### config.mk
export PLATFORM = asap7
export DESIGN_NAME = instr_fetch_unit
export DESIGN_NICKNAME = d
export VERILOG_FILES = /design/src/rtl/instr_fetch_unit.sv
export SDC_FILE = /design/constraint.sdc
export NUM_CORES = 1
export LEC_CHECK = 0
export ABC_AREA = 1
export BUFFER_PORTS_ARGS = -buffer_cell BUFx2_ASAP7_75t_R
export CAP_MARGIN = 20
export CORE_ASPECT_RATIO = 0.75
export CORE_MARGIN = 1
export CORE_UTILIZATION = 50
export CORNER = BC
export CTS_CLUSTER_DIAMETER = 10
export DETAILED_ROUTE_END_ITERATION = 10
export HOLD_SLACK_MARGIN = 15.0
export PLACE_DENSITY = 0.8
export SETUP_SLACK_MARGIN = 2.0
export SLEW_MARGIN = 20
export SYNTH_ARGS = -nofsm -noshare
export SYNTH_HDL_FRONTEND = slang
export SYNTH_SLANG_ARGS = --single-unit
### constraint.sdc
# times in ps, capacitances in fF
create_clock -name clk -period 370 [get_ports clk]
set_input_delay 55.5 -clock clk [delete_from_list [all_inputs] [get_ports clk]]
set_output_delay 55.5 -clock clk [all_outputs]
set_load 2 [all_outputs]
### src/rtl/instr_fetch_unit.sv
// Instruction fetch front end: owns the fetch PC, issues in-order word reads,
// buffers PC-tagged responses in a small queue and hands them to decode.
module instr_fetch_unit #(
    parameter logic [31:0] RESET_PC = 32'h0000_0000,
    parameter int          DEPTH    = 2
) (
    input  logic        clk,
    input  logic        rst,
    input  logic        redirect_valid,
    input  logic [31:0] redirect_pc,
    output logic        mem_req_valid,
    output logic [31:0] mem_req_addr,
    input  logic        mem_req_ready,
    input  logic        mem_resp_valid,
    input  logic [31:0] mem_resp_data,
    output logic        if_valid,
    output logic [31:0] if_instr,
    output logic [31:0] if_pc,
    input  logic        if_ready
);

    localparam int AW = $clog2(DEPTH);
    localparam int CW = AW + 1;
    localparam logic [CW:0] CREDITS = (CW + 1)'(DEPTH);

    logic [31:0]   req_pc;
    logic [31:0]   resp_pc;
    logic [CW-1:0] outstanding;
    logic [CW-1:0] drop;
    logic [CW-1:0] count;
    logic [AW-1:0] head;
    logic [AW-1:0] tail;
    logic [31:0]   q_pc    [DEPTH];
    logic [31:0]   q_instr [DEPTH];

    logic [31:0]   target;
    logic          unused_redirect_bits;
    logic          req_fire;
    logic          push;
    logic          pop;
    logic [CW-1:0] outstanding_next;

    assign target               = {redirect_pc[31:2], 2'b00};
    assign unused_redirect_bits = ^redirect_pc[1:0];

    // Credits cover both in-flight reads and queued words, so a response always has a slot.
    assign mem_req_valid = !rst && !redirect_valid
                           && (({1'b0, outstanding} + {1'b0, count}) < CREDITS);
    assign mem_req_addr  = req_pc;

    assign req_fire = mem_req_valid && mem_req_ready;
    assign push     = mem_resp_valid && (drop == '0) && !redirect_valid;
    assign pop      = if_valid && if_ready;

    assign outstanding_next = outstanding + CW'(req_fire) - CW'(mem_resp_valid);

    assign if_valid = (count != '0);
    assign if_pc    = q_pc[head];
    assign if_instr = q_instr[head];

    // NOTE: sequential state uses non-blocking assignments so every register
    // samples the pre-edge values, independent of statement order.
    always_ff @(posedge clk) begin
        if (rst) begin
            req_pc      <= RESET_PC;
            resp_pc     <= RESET_PC;
            outstanding <= '0;
            drop        <= '0;
            count       <= '0;
            head        <= '0;
            tail        <= '0;
            // NOTE: the queue storage is reset because its head entry drives
            // if_pc/if_instr directly and those must read zero out of reset.
            for (int i = 0; i < DEPTH; i++) begin
                q_pc[i]    <= '0;
                q_instr[i] <= '0;
            end
        end else begin
            outstanding <= outstanding_next;
            if (redirect_valid) begin
                // Everything still in flight after this cycle belongs to the old path.
                req_pc  <= target;
                resp_pc <= target;
                drop    <= outstanding_next;
                count   <= '0;
                head    <= '0;
                tail    <= '0;
            end else begin
                if (req_fire) begin
                    req_pc <= req_pc + 32'd4;
                end
                if (mem_resp_valid && (drop != '0)) begin
                    drop <= drop - CW'(1);
                end
                if (push) begin
                    q_pc[tail]    <= resp_pc;
                    q_instr[tail] <= mem_resp_data;
                    tail          <= tail + AW'(1);
                    resp_pc       <= resp_pc + 32'd4;
                end
                if (pop) begin
                    head <= head + AW'(1);
                end
                count <= count + CW'(push) - CW'(pop);
            end
        end
    end

endmodule

==> results of run 1 <==
per-layer routing:
metal | vias up | share of wire, % | global-route usage (%)
M1 | 4441 | - | -
M2 | 5970 | 39 | 25.1
M3 | 716 | 47 | 20.9
M4 | 140 | 10 | 2.67
M5 | 2 | 3.1 | 2.32
M6 | 2 | 0 | 0
M7 | - | 0.031 | 0
worst min-delay path, cell delays in order:
cell and delay (ps):
BUFx2_ASAP7_75t_R 10, AND2x2_ASAP7_75t_R 14, AOI21x1_ASAP7_75t_R 7, AOI21x1_ASAP7_75t_R 7
state kept, by name, indices dropped and copies added, names as in the netlist, named ones only:
name / flops
count: 2
drop: 2
head: 1
mem_req_addr: 30
outstanding: 2
q_instr: 64
q_pc: 60
resp_pc: 30
tail: 1
cell usage in the layout (no fill, tap or decap), drive strengths merged:
master / count
AO32: 64
AND4: 5
OA21: 42
OR4: 8
NOR2: 130
NAND3: 27
OR5: 1
NAND2: 76
AO221: 1
DFFHQN: 193
BUF: 275
AOI221: 3
TIELO: 4
OA211: 3
INV: 220
NOR3: 2
AND5: 1
AND3: 41
OAI21: 24
AND2: 48
AOI22: 1
OR2: 6
AO21: 117
AOI21: 62
XOR2: 8
AO22: 63
power groups by stage:
stage / clock network (mW) / logic, mW / registers [mW]
2_1_floorplan: 0 / 0.213 / 0.885
3_3_place_gp: 0 / 0.264 / 0.891
3_5_place_dp: 0 / 0.266 / 0.891
4_1_cts: 0.664 / 0.281 / 0.866
5_1_grt: 0.687 / 0.297 / 0.867
6_report: 0.659 / 0.284 / 0.866
worst max path at each step:
stage | from | endpoint | slack, ps
finish | flop | if_instr[7] | 68
CTS | flop | if_instr[7] | 71
detailed placement | redirect_valid | mem_req_addr[20]$_SDFFE_PP0P_ | 66
global route | flop | if_instr[7] | 59
global placement | redirect_valid | mem_req_addr[20]$_SDFFE_PP0P_ | 68
floorplan | rst | mem_req_addr[4]$_SDFFE_PP0P_ | 148
what timing repair did:
action,CTS,global route
setup buffers,0,0
setup endpoints to repair,0,0
hold endpoints to repair,70,9
hold buffers,64,9
cell families after synthesis:
logic type,share of synthesized area (%)
AOI/OAI and AO/OA,28.2
xor gates and xnor gates,0.872
buffers and inverters,10.2
DFF,38.2
other,0.0297
and+or+nand+nor,22.4
final cells by class:
class / count / area [um^2] / share of cell area [%]
multi-input combinational: 733 / 75.8 / 45.0
clock buffer: 26 / 4.80 / 2.84
clock inverter: 6 / 0.496 / 0.294
inverter: 214 / 9.46 / 5.61
sequential: 193 / 56.3 / 33.4
timing repair buffer: 249 / 18.5 / 11.0
tie: 4 / 0.175 / 0.104
tap: 108 / 3.15 / 1.87
==> results_tabular.tex, run 1 <==
\begin{tabular}{lr}
\hline
Metric & Value \\
\hline
\multicolumn{2}{l}{\textbf{Final layout}} \\
Fraction of layout cells with a size suffix above 1 & 28.1\% \\
Final Cell Area & 169 um\^{}2 \\
Post-route insts no fill & 1,533 \\
Antenna cells & 0 \\
Layout Nets & 1,482 \\
Layout Area Growth over Synthesis & 14.6\% \\
Count of filler cells inserted in the layout & 1,535 \\
Post-layout util & 58.6\% \\
\multicolumn{2}{l}{\textbf{Worst setup path}} \\
Worst path top cell family by delay & flip-flops \\
Critical Path Stages & 4 \\
Endpoint of the worst register-to-register path & mem\_req\_addr[13]\$\_SDFFE\_PP0P\_ \\
Critical Path, Cell by Cell & BUFx6f > NOR2x1 > AO21x1 > BUFx2 \\
Worst Path Max Fanout & 38 \\
Critical path capture point type & primary output \\
Reg2Reg Depth & 9 \\
Origin of the critical flop-to-flop path & count[0]\$\_SDFF\_PP0\_ \\
CP max stage cell & DFFHQNx3\_ASAP7\_75t\_R \\
Startpoint class of the critical path & flop \\
WS Path Type & reg2out \\
Required time at the worst-slack endpoint & 315 ps \\
FF-to-FF setup slack & 116 ps \\
Total buffers and inverters traversed by the critical path & 2 \\
CP peak stage delay & 77 ps \\
Arr. time, crit path & 247 ps \\
\multicolumn{2}{l}{\textbf{Drt}} \\
Total number of vias & 11,300 \\
M3 wire length & 1540 um \\
M2 routed wirelength after detailed routing & 1270 um \\
Final routed wire length divided by cell count & 2.11 um \\
M4 wirelength from detailed routing & 326 um \\
DRC violations left & 0 \\
First DRT Iteration DRCs & 288 \\
Post-detailed-route via-to-cell ratio & 7.35 \\
Count of antenna-violating nets left after detailed routing & 0 \\
DRT Wirelength & 3230 um \\
Number of search-and-repair iterations in the first detailed-routing pass & 4 \\
\multicolumn{2}{l}{\textbf{Power and ir drop}} \\
Logic pwr share & 15.7\% \\
Cell Int Power & 1.32 mW \\
Clk network pwr share & 36.4\% \\
Reported leakage power & 100 nW \\
Register share of total power & 47.8\% \\
Peak supply drop & 0.00372 V \\
Total chip power & 1.81 mW \\
Net switching component of the power & 488 uW \\
Switching fraction of total power & 27.0\% \\
Pwr Density & 10,700 nW/um\^{}2 \\
\multicolumn{2}{l}{\textbf{Clock tree}} \\
Clock transition at the registers of the reported paths & 16 ps \\
Clock latency at the later pin of the worst-skew pair & 64 ps \\
Resized Gates After CTS & 0 \\
Number of clock sinks & 193 \\
H-tree levels & 4 \\
Number of buffers on the longest clock path & 2 \\
TritonCTS clock tree & built \\
CTS Root Buffer Type & BUFx4\_ASAP7\_75t\_R \\
Number of buffers created by CTS & 17 \\
\multicolumn{2}{l}{\textbf{Floorplan}} \\
Die Wd & 21.8 um \\
Top-level port count & 168 \\
Total number of placement rows & 54 \\
Starting density of the core & 51.1\% \\
Vert. Die Dim & 16.9 um \\
Area enclosed by the die boundary & 368 um\^{}2 \\
Floorplan Core Area & 288 um\^{}2 \\
\multicolumn{2}{l}{\textbf{STA}} \\
Max Slew Vio Count & 0 \\
FMAX & 3310 MHz \\
Max\_slew headroom & 38.0\% \\
Actual transition at the worst max-transition pin & 198 ps \\
Final Setup Violations & 0 \\
Worst setup margin & 67.9 ps \\
Fin Setup TNS & 0 ps \\
Hold Slack & 18.7 ps \\
Number of hold violations in the final report & 0 \\
Final worst path period share & 81.6\% \\
RSZ-0062 raised after global routing & no \\
Worst-case clock skew & 4.75 ps \\
Final min period & 302 ps \\
\multicolumn{2}{l}{\textbf{Synth}} \\
Portion of synthesized cell area occupied by the leading cell type & 38.2\% \\
Per-instance average area after synthesis & 0.121 um\^{}2 \\
Prevailing post-synth register cell & DFFHQNx1\_ASAP7\_75t\_R \\
Most used standard cell by instance count after synthesis & INVx1\_ASAP7\_75t\_R \\
Post-synthesis instance area & 147 um\^{}2 \\
Top area cells in the synthesized netlist & DFFHQNx1\_ASAP7\_75t\_R, NOR2x1\_ASAP7\_75t\_R, AO21x1\_ASAP7\_75t\_R \\
Count of mapped cells out of synthesis & 1,215 \\
Library cells used by synthesis & 35 \\
Syn. warnings & 1 \\
Register bit count reported by yosys & 193 \\
Dominant cell type by area after synthesis & DFFHQNx1\_ASAP7\_75t\_R \\
Sequential element share of the synthesized area & 38.2\% \\
FFs w/ async S/R, synth & 0\% \\
Top cells by instance count after synthesis & INVx1\_ASAP7\_75t\_R, DFFHQNx1\_ASAP7\_75t\_R, NOR2x1\_ASAP7\_75t\_R, AO21x1\_ASAP7\_75t\_R, NAND2x1\_ASAP7\_75t\_R \\
\multicolumn{2}{l}{\textbf{Global route}} \\
Wire length of the first global-routing pass & 5060 um \\
Pin count of the biggest net entering global routing & 63 \\
Remaining global-route overflow & 0 \\
Number of global-route vias before repair & 10,600 \\
Global Route Usage Sum & 10.5\% \\
\multicolumn{2}{l}{\textbf{Placement}} \\
Port bufs & 161 \\
Worst Setup Slack post-DPL & 66.4 ps \\
Placed inst area & 158 um\^{}2 \\
GPL Wtd Cong & 0.606 \\
Post-Place Cells & 1,428 \\
HPWL reported at the end of detailed placement & 2270 um \\
\multicolumn{2}{l}{\textbf{Min path}} \\
Worst Hold Class & in2reg \\
Hold Crit Start & redirect\_pc[15] \\
Worst Hold Endpoint & mem\_req\_addr[15]\$\_SDFFE\_PP0P\_ \\
Number of stages on the worst hold path & 4 \\
\multicolumn{2}{l}{\textbf{Status}} \\
Outcome & completed \\
\multicolumn{2}{l}{\textbf{Run}} \\
Max-cap violations & 0 \\
\hline
\end{tabular}
Note: power is estimated with default switching activity, not from simulation.
==> run 2, diff against run 1 <==
ABC_AREA = 0   (was 1)
PLACE_DENSITY = 0.83   (was 0.8)
clock period = 250 ps   (was 370 ps; I/O delays follow)
==> results_tabular.tex, run 2 <==
\begin{tabular}{lr}
\hline
Metric & Value \\
\hline
\multicolumn{2}{l}{\textbf{Status}} \\
Outcome & completed (unchanged) \\
\multicolumn{2}{l}{\textbf{Synth}} \\
FFs w/ async S/R, synth & 0\% (unchanged) \\
Register bit count reported by yosys & 193 (unchanged) \\
Post-synthesis instance area & 142 um\^{}2 (was 147 um\^{}2) \\
Per-instance average area after synthesis & 0.127 um\^{}2 (was 0.121 um\^{}2) \\
Prevailing post-synth register cell & DFFHQNx1\_ASAP7\_75t\_R (unchanged) \\
Syn. warnings & 1 (unchanged) \\
Top cells by instance count after synthesis & DFFHQNx1\_ASAP7\_75t\_R, INVx1\_ASAP7\_75t\_R, OA21x2\_ASAP7\_75t\_R, BUFx2\_ASAP7\_75t\_R, NAND2x1\_ASAP7\_75t\_R (was INVx1\_ASAP7\_75t\_R, DFFHQNx1\_ASAP7\_75t\_R, NOR2x1\_ASAP7\_75t\_R, AO21x1\_ASAP7\_75t\_R, NAND2x1\_ASAP7\_75t\_R) \\
Most used standard cell by instance count after synthesis & DFFHQNx1\_ASAP7\_75t\_R (was INVx1\_ASAP7\_75t\_R) \\
Library cells used by synthesis & 37 (was 35) \\
Dominant cell type by area after synthesis & DFFHQNx1\_ASAP7\_75t\_R (unchanged) \\
Sequential element share of the synthesized area & 39.7\% (was 38.2\%) \\
Count of mapped cells out of synthesis & 1,117 (was 1,215) \\
Portion of synthesized cell area occupied by the leading cell type & 39.7\% (was 38.2\%) \\
Top area cells in the synthesized netlist & DFFHQNx1\_ASAP7\_75t\_R, OA21x2\_ASAP7\_75t\_R, NAND2x1\_ASAP7\_75t\_R (was DFFHQNx1\_ASAP7\_75t\_R, NOR2x1\_ASAP7\_75t\_R, AO21x1\_ASAP7\_75t\_R) \\
\multicolumn{2}{l}{\textbf{Worst setup path}} \\
Total buffers and inverters traversed by the critical path & 3 (was 2) \\
Endpoint of the worst register-to-register path & resp\_pc[31]\$\_SDFFE\_PP0P\_ (was mem\_req\_addr[13]\$\_SDFFE\_PP0P\_) \\
FF-to-FF setup slack & 20 ps (was 116 ps) \\
Critical path destination & if\_pc[6] (was if\_instr[7]) \\
WS Path Type & reg2out (unchanged) \\
Arr. time, crit path & 210 ps (was 247 ps) \\
Required time at the worst-slack endpoint & 213 ps (was 315 ps) \\
Reg2Reg Depth & 6 (was 9) \\
Critical Path, Cell by Cell & BUFx6f > BUFx12f > NAND2x1 > OA21x2 > BUFx2 (was BUFx6f > NOR2x1 > AO21x1 > BUFx2) \\
Worst path top cell family by delay & flip-flops (unchanged) \\
CP peak stage delay & 53 ps (was 77 ps) \\
Worst Path Max Fanout & 20 (was 38) \\
Startpoint class of the critical path & flop (unchanged) \\
CP max stage cell & DFFHQNx3\_ASAP7\_75t\_R (unchanged) \\
Critical path capture point type & primary output (unchanged) \\
Origin of the critical flop-to-flop path & resp\_pc[8]\$\_SDFFE\_PP0P\_ (was count[0]\$\_SDFF\_PP0\_) \\
Critical Path Stages & 5 (was 4) \\
\multicolumn{2}{l}{\textbf{Drt}} \\
DRT Wirelength & 3360 um (was 3230 um) \\
Count of antenna-violating nets left after detailed routing & 0 (unchanged) \\
M4 wirelength from detailed routing & 479 um (was 326 um) \\
DRC violations left & 0 (unchanged) \\
Total number of vias & 11,600 (was 11,300) \\
Post-detailed-route via-to-cell ratio & 7.38 (was 7.35) \\
First DRT Iteration DRCs & 272 (was 288) \\
M3 wire length & 1530 um (was 1540 um) \\
Final routed wire length divided by cell count & 2.13 um (was 2.11 um) \\
Number of search-and-repair iterations in the first detailed-routing pass & 4 (unchanged) \\
M2 routed wirelength after detailed routing & 1260 um (was 1270 um) \\
\multicolumn{2}{l}{\textbf{Floorplan}} \\
Top-level port count & 168 (unchanged) \\
Starting density of the core & 51.1\% (about the same) \\
Die Wd & 21.4 um (was 21.8 um) \\
Area enclosed by the die boundary & 356 um\^{}2 (was 368 um\^{}2) \\
Total number of placement rows & 53 (was 54) \\
Vert. Die Dim & 16.6 um (was 16.9 um) \\
Floorplan Core Area & 277 um\^{}2 (was 288 um\^{}2) \\
\multicolumn{2}{l}{\textbf{Power and ir drop}} \\
Logic pwr share & 17.3\% (was 15.7\%) \\
Peak supply drop & 0.00745 V (was 0.00372 V) \\
Clk network pwr share & 35.6\% (was 36.4\%) \\
Net switching component of the power & 787 uW (was 488 uW) \\
Total chip power & 2.69 mW (was 1.81 mW) \\
Cell Int Power & 1.91 mW (was 1.32 mW) \\
Switching fraction of total power & 29.2\% (was 27.0\%) \\
Register share of total power & 47.1\% (was 47.8\%) \\
Reported leakage power & 113 nW (was 100 nW) \\
Pwr Density & 15,300 nW/um\^{}2 (was 10,700 nW/um\^{}2) \\
\multicolumn{2}{l}{\textbf{Global route}} \\
Global Route Usage Sum & 11.2\% (was 10.5\%) \\
Remaining global-route overflow & 0 (unchanged) \\
Wire length of the first global-routing pass & 5250 um (was 5060 um) \\
Number of global-route vias before repair & 10,600 (about the same) \\
Pin count of the biggest net entering global routing & 61 (was 63) \\
\multicolumn{2}{l}{\textbf{Final layout}} \\
Fraction of layout cells with a size suffix above 1 & 44.8\% (was 28.1\%) \\
Largest Register & q\_instr (unchanged) \\
Largest registers ranked by flip-flop count & q\_instr: 64 flops, q\_pc: 60 flops (unchanged) \\
Final Cell Area & 176 um\^{}2 (was 169 um\^{}2) \\
Layout Nets & 1,526 (was 1,482) \\
Layout Area Growth over Synthesis & 23.9\% (was 14.6\%) \\
Highest-count cells in the layout ignoring fill and taps & BUFx2\_ASAP7\_75t\_R, DFFHQNx1\_ASAP7\_75t\_R, INVx1\_ASAP7\_75t\_R, OA21x2\_ASAP7\_75t\_R, NAND2x1\_ASAP7\_75t\_R (was BUFx2\_ASAP7\_75t\_R, INVx1\_ASAP7\_75t\_R, DFFHQNx1\_ASAP7\_75t\_R, NOR2x1\_ASAP7\_75t\_R, AO21x1\_ASAP7\_75t\_R) \\
Leading cell type in the layout, fill and taps excluded & BUFx2\_ASAP7\_75t\_R (unchanged) \\
Antenna cells & 0 (unchanged) \\
Count of filler cells inserted in the layout & 1,385 (was 1,535) \\
Number of flip-flops in the largest register & 64 (unchanged) \\
\multicolumn{2}{l}{\textbf{STA}} \\
RSZ-0062 raised after global routing & yes (was no) \\
FMAX & 4050 MHz \\
Hold Slack & 17.7 ps (was 18.7 ps) \\
Number of hold violations in the final report & 0 (unchanged) \\
Max\_slew headroom & 64.3\% (was 38.0\%) \\
Final Setup Violations & 0 (unchanged) \\
Final min period & 247 ps \\
Max Slew Vio Count & 0 (unchanged) \\
Actual transition at the worst max-transition pin & 114 ps (was 198 ps) \\
Worst-case clock skew & 5.35 ps (was 4.75 ps) \\
Fin Setup TNS & 0 ps (unchanged) \\
Final worst path period share & 98.9\% \\
\multicolumn{2}{l}{\textbf{Clock tree}} \\
Clock latency at the later pin of the worst-skew pair & 65 ps (was 64 ps) \\
TritonCTS clock tree & built (unchanged) \\
H-tree levels & 4 (unchanged) \\
Number of buffers on the longest clock path & 2 (unchanged) \\
Clock transition at the registers of the reported paths & 15 ps (was 16 ps) \\
Number of clock sinks & 193 (unchanged) \\
Number of buffers created by CTS & 17 (unchanged) \\
CTS Root Buffer Type & BUFx4\_ASAP7\_75t\_R (unchanged) \\
\multicolumn{2}{l}{\textbf{Run}} \\
Max-cap violations & 0 (unchanged) \\
\multicolumn{2}{l}{\textbf{Placement}} \\
Placed inst area & 154 um\^{}2 (was 158 um\^{}2) \\
GPL Wtd Cong & 0.574 (was 0.606) \\
HPWL reported at the end of detailed placement & 2210 um (was 2270 um) \\
Port bufs & 161 (unchanged) \\
\multicolumn{2}{l}{\textbf{Min path}} \\
Worst Hold Class & in2reg (unchanged) \\
\hline
\end{tabular}
==> run 2: cell types whose count changed in the layout (fill, tap and decap cells not counted), sizes merged, moves of 31 or more <==
cell and delta:
AO21 -56, AO32 -41, INV -64, NOR2 -103
OA21 +101, AND3 -31, OR3 +63, OAI22 +31
AOI21 -42, BUF +159
==> run 2: what timing repair did <==
item / in CTS / in global routing
gates resized for setup: 2 / 9
cloned: 0 / 1
hold buffers: 198 / 1
setup buffers: 0 / 3
endpoints found under the setup margin: 44 / 60
hold endpoints to repair: 124 / 1
==> run 2: power groups by stage <==
stage,clock [mW],combinational [mW],sequential [mW]
global route,0.996,0.483,1.27
finish,0.959,0.465,1.27
floorplan,0,0.290,1.30
CTS,0.969,0.459,1.27
detailed placement,0,0.390,1.31
global placement,0,0.388,1.31
==> run 2: cells by family after synthesis <==
logic type                synth area share [%]
AOI/OAI and AO/OA                         30.4
xor gates and xnor gates                  1.92
buffers and inverters                     9.88
DFF                                       39.7
other                                   0.0308
and+or+nand+nor                           18.1
==> run 2: per-stage QoR <==
stage                     cells  utilization (%)  setup slack [ps]
final                      1575             63.3              2.83
after global routing       1575             63.3             -1.85
after CTS                  1570             63.0             -1.24
after detailed placement   1340             55.7              18.3
after global placement     1340             55.7              20.3
after floorplan            1120                -              19.7
==> run 2: cell type report <==
class	count	area, um^2	area share, %
tie	4	0.175	0.0996
inverter	146	6.42	3.65
timing repair buffer	416	32.3	18.4
clock inverter	14	2.48	1.41
tap	106	3.09	1.76
multi-input combinational	678	71.5	40.7
clock buffer	18	3.48	1.98
sequential	193	56.3	32.0
==> run 2: worst min-delay path by stage <==
stage,slack [ps],end,depth (start not counted),start
3_5_place_dp,35,mem_req_addr[31]$_SDFFE_PP0P_,1,mem_req_addr[31]$_SDFFE_PP0P_
5_1_grt,16,mem_req_addr[29]$_SDFFE_PP0P_,4,redirect_pc[29]
3_3_place_gp,35,mem_req_addr[31]$_SDFFE_PP0P_,1,mem_req_addr[31]$_SDFFE_PP0P_
4_1_cts,15,resp_pc[18]$_SDFFE_PP0P_,5,redirect_pc[18]
2_1_floorplan,34,mem_req_addr[31]$_SDFFE_PP0P_,1,mem_req_addr[31]$_SDFFE_PP0P_
6_report,18,resp_pc[29]$_SDFFE_PP0P_,5,redirect_pc[29]
==> run 2: tightest hold or removal path: stages <==
cell and delay [ps]:
BUFx2_ASAP7_75t_R 10, BUFx2_ASAP7_75t_R 14, INVx1_ASAP7_75t_R 5, AO21x1_ASAP7_75t_R 14, AOI221x1_ASAP7_75t_R 11
==> run 2: routing by layer <==
layer / vias up / global-route usage [%] / part of all wire (%)
M1: 4502 / - / -
M2: 6094 / 28.0 / 37
M3: 895 / 20.6 / 45
M4: 127 / 3.85 / 14
M5: 2 / 2.73 / 3.0
M6: 0 / 0 / 0
M7: - / 0 / 0
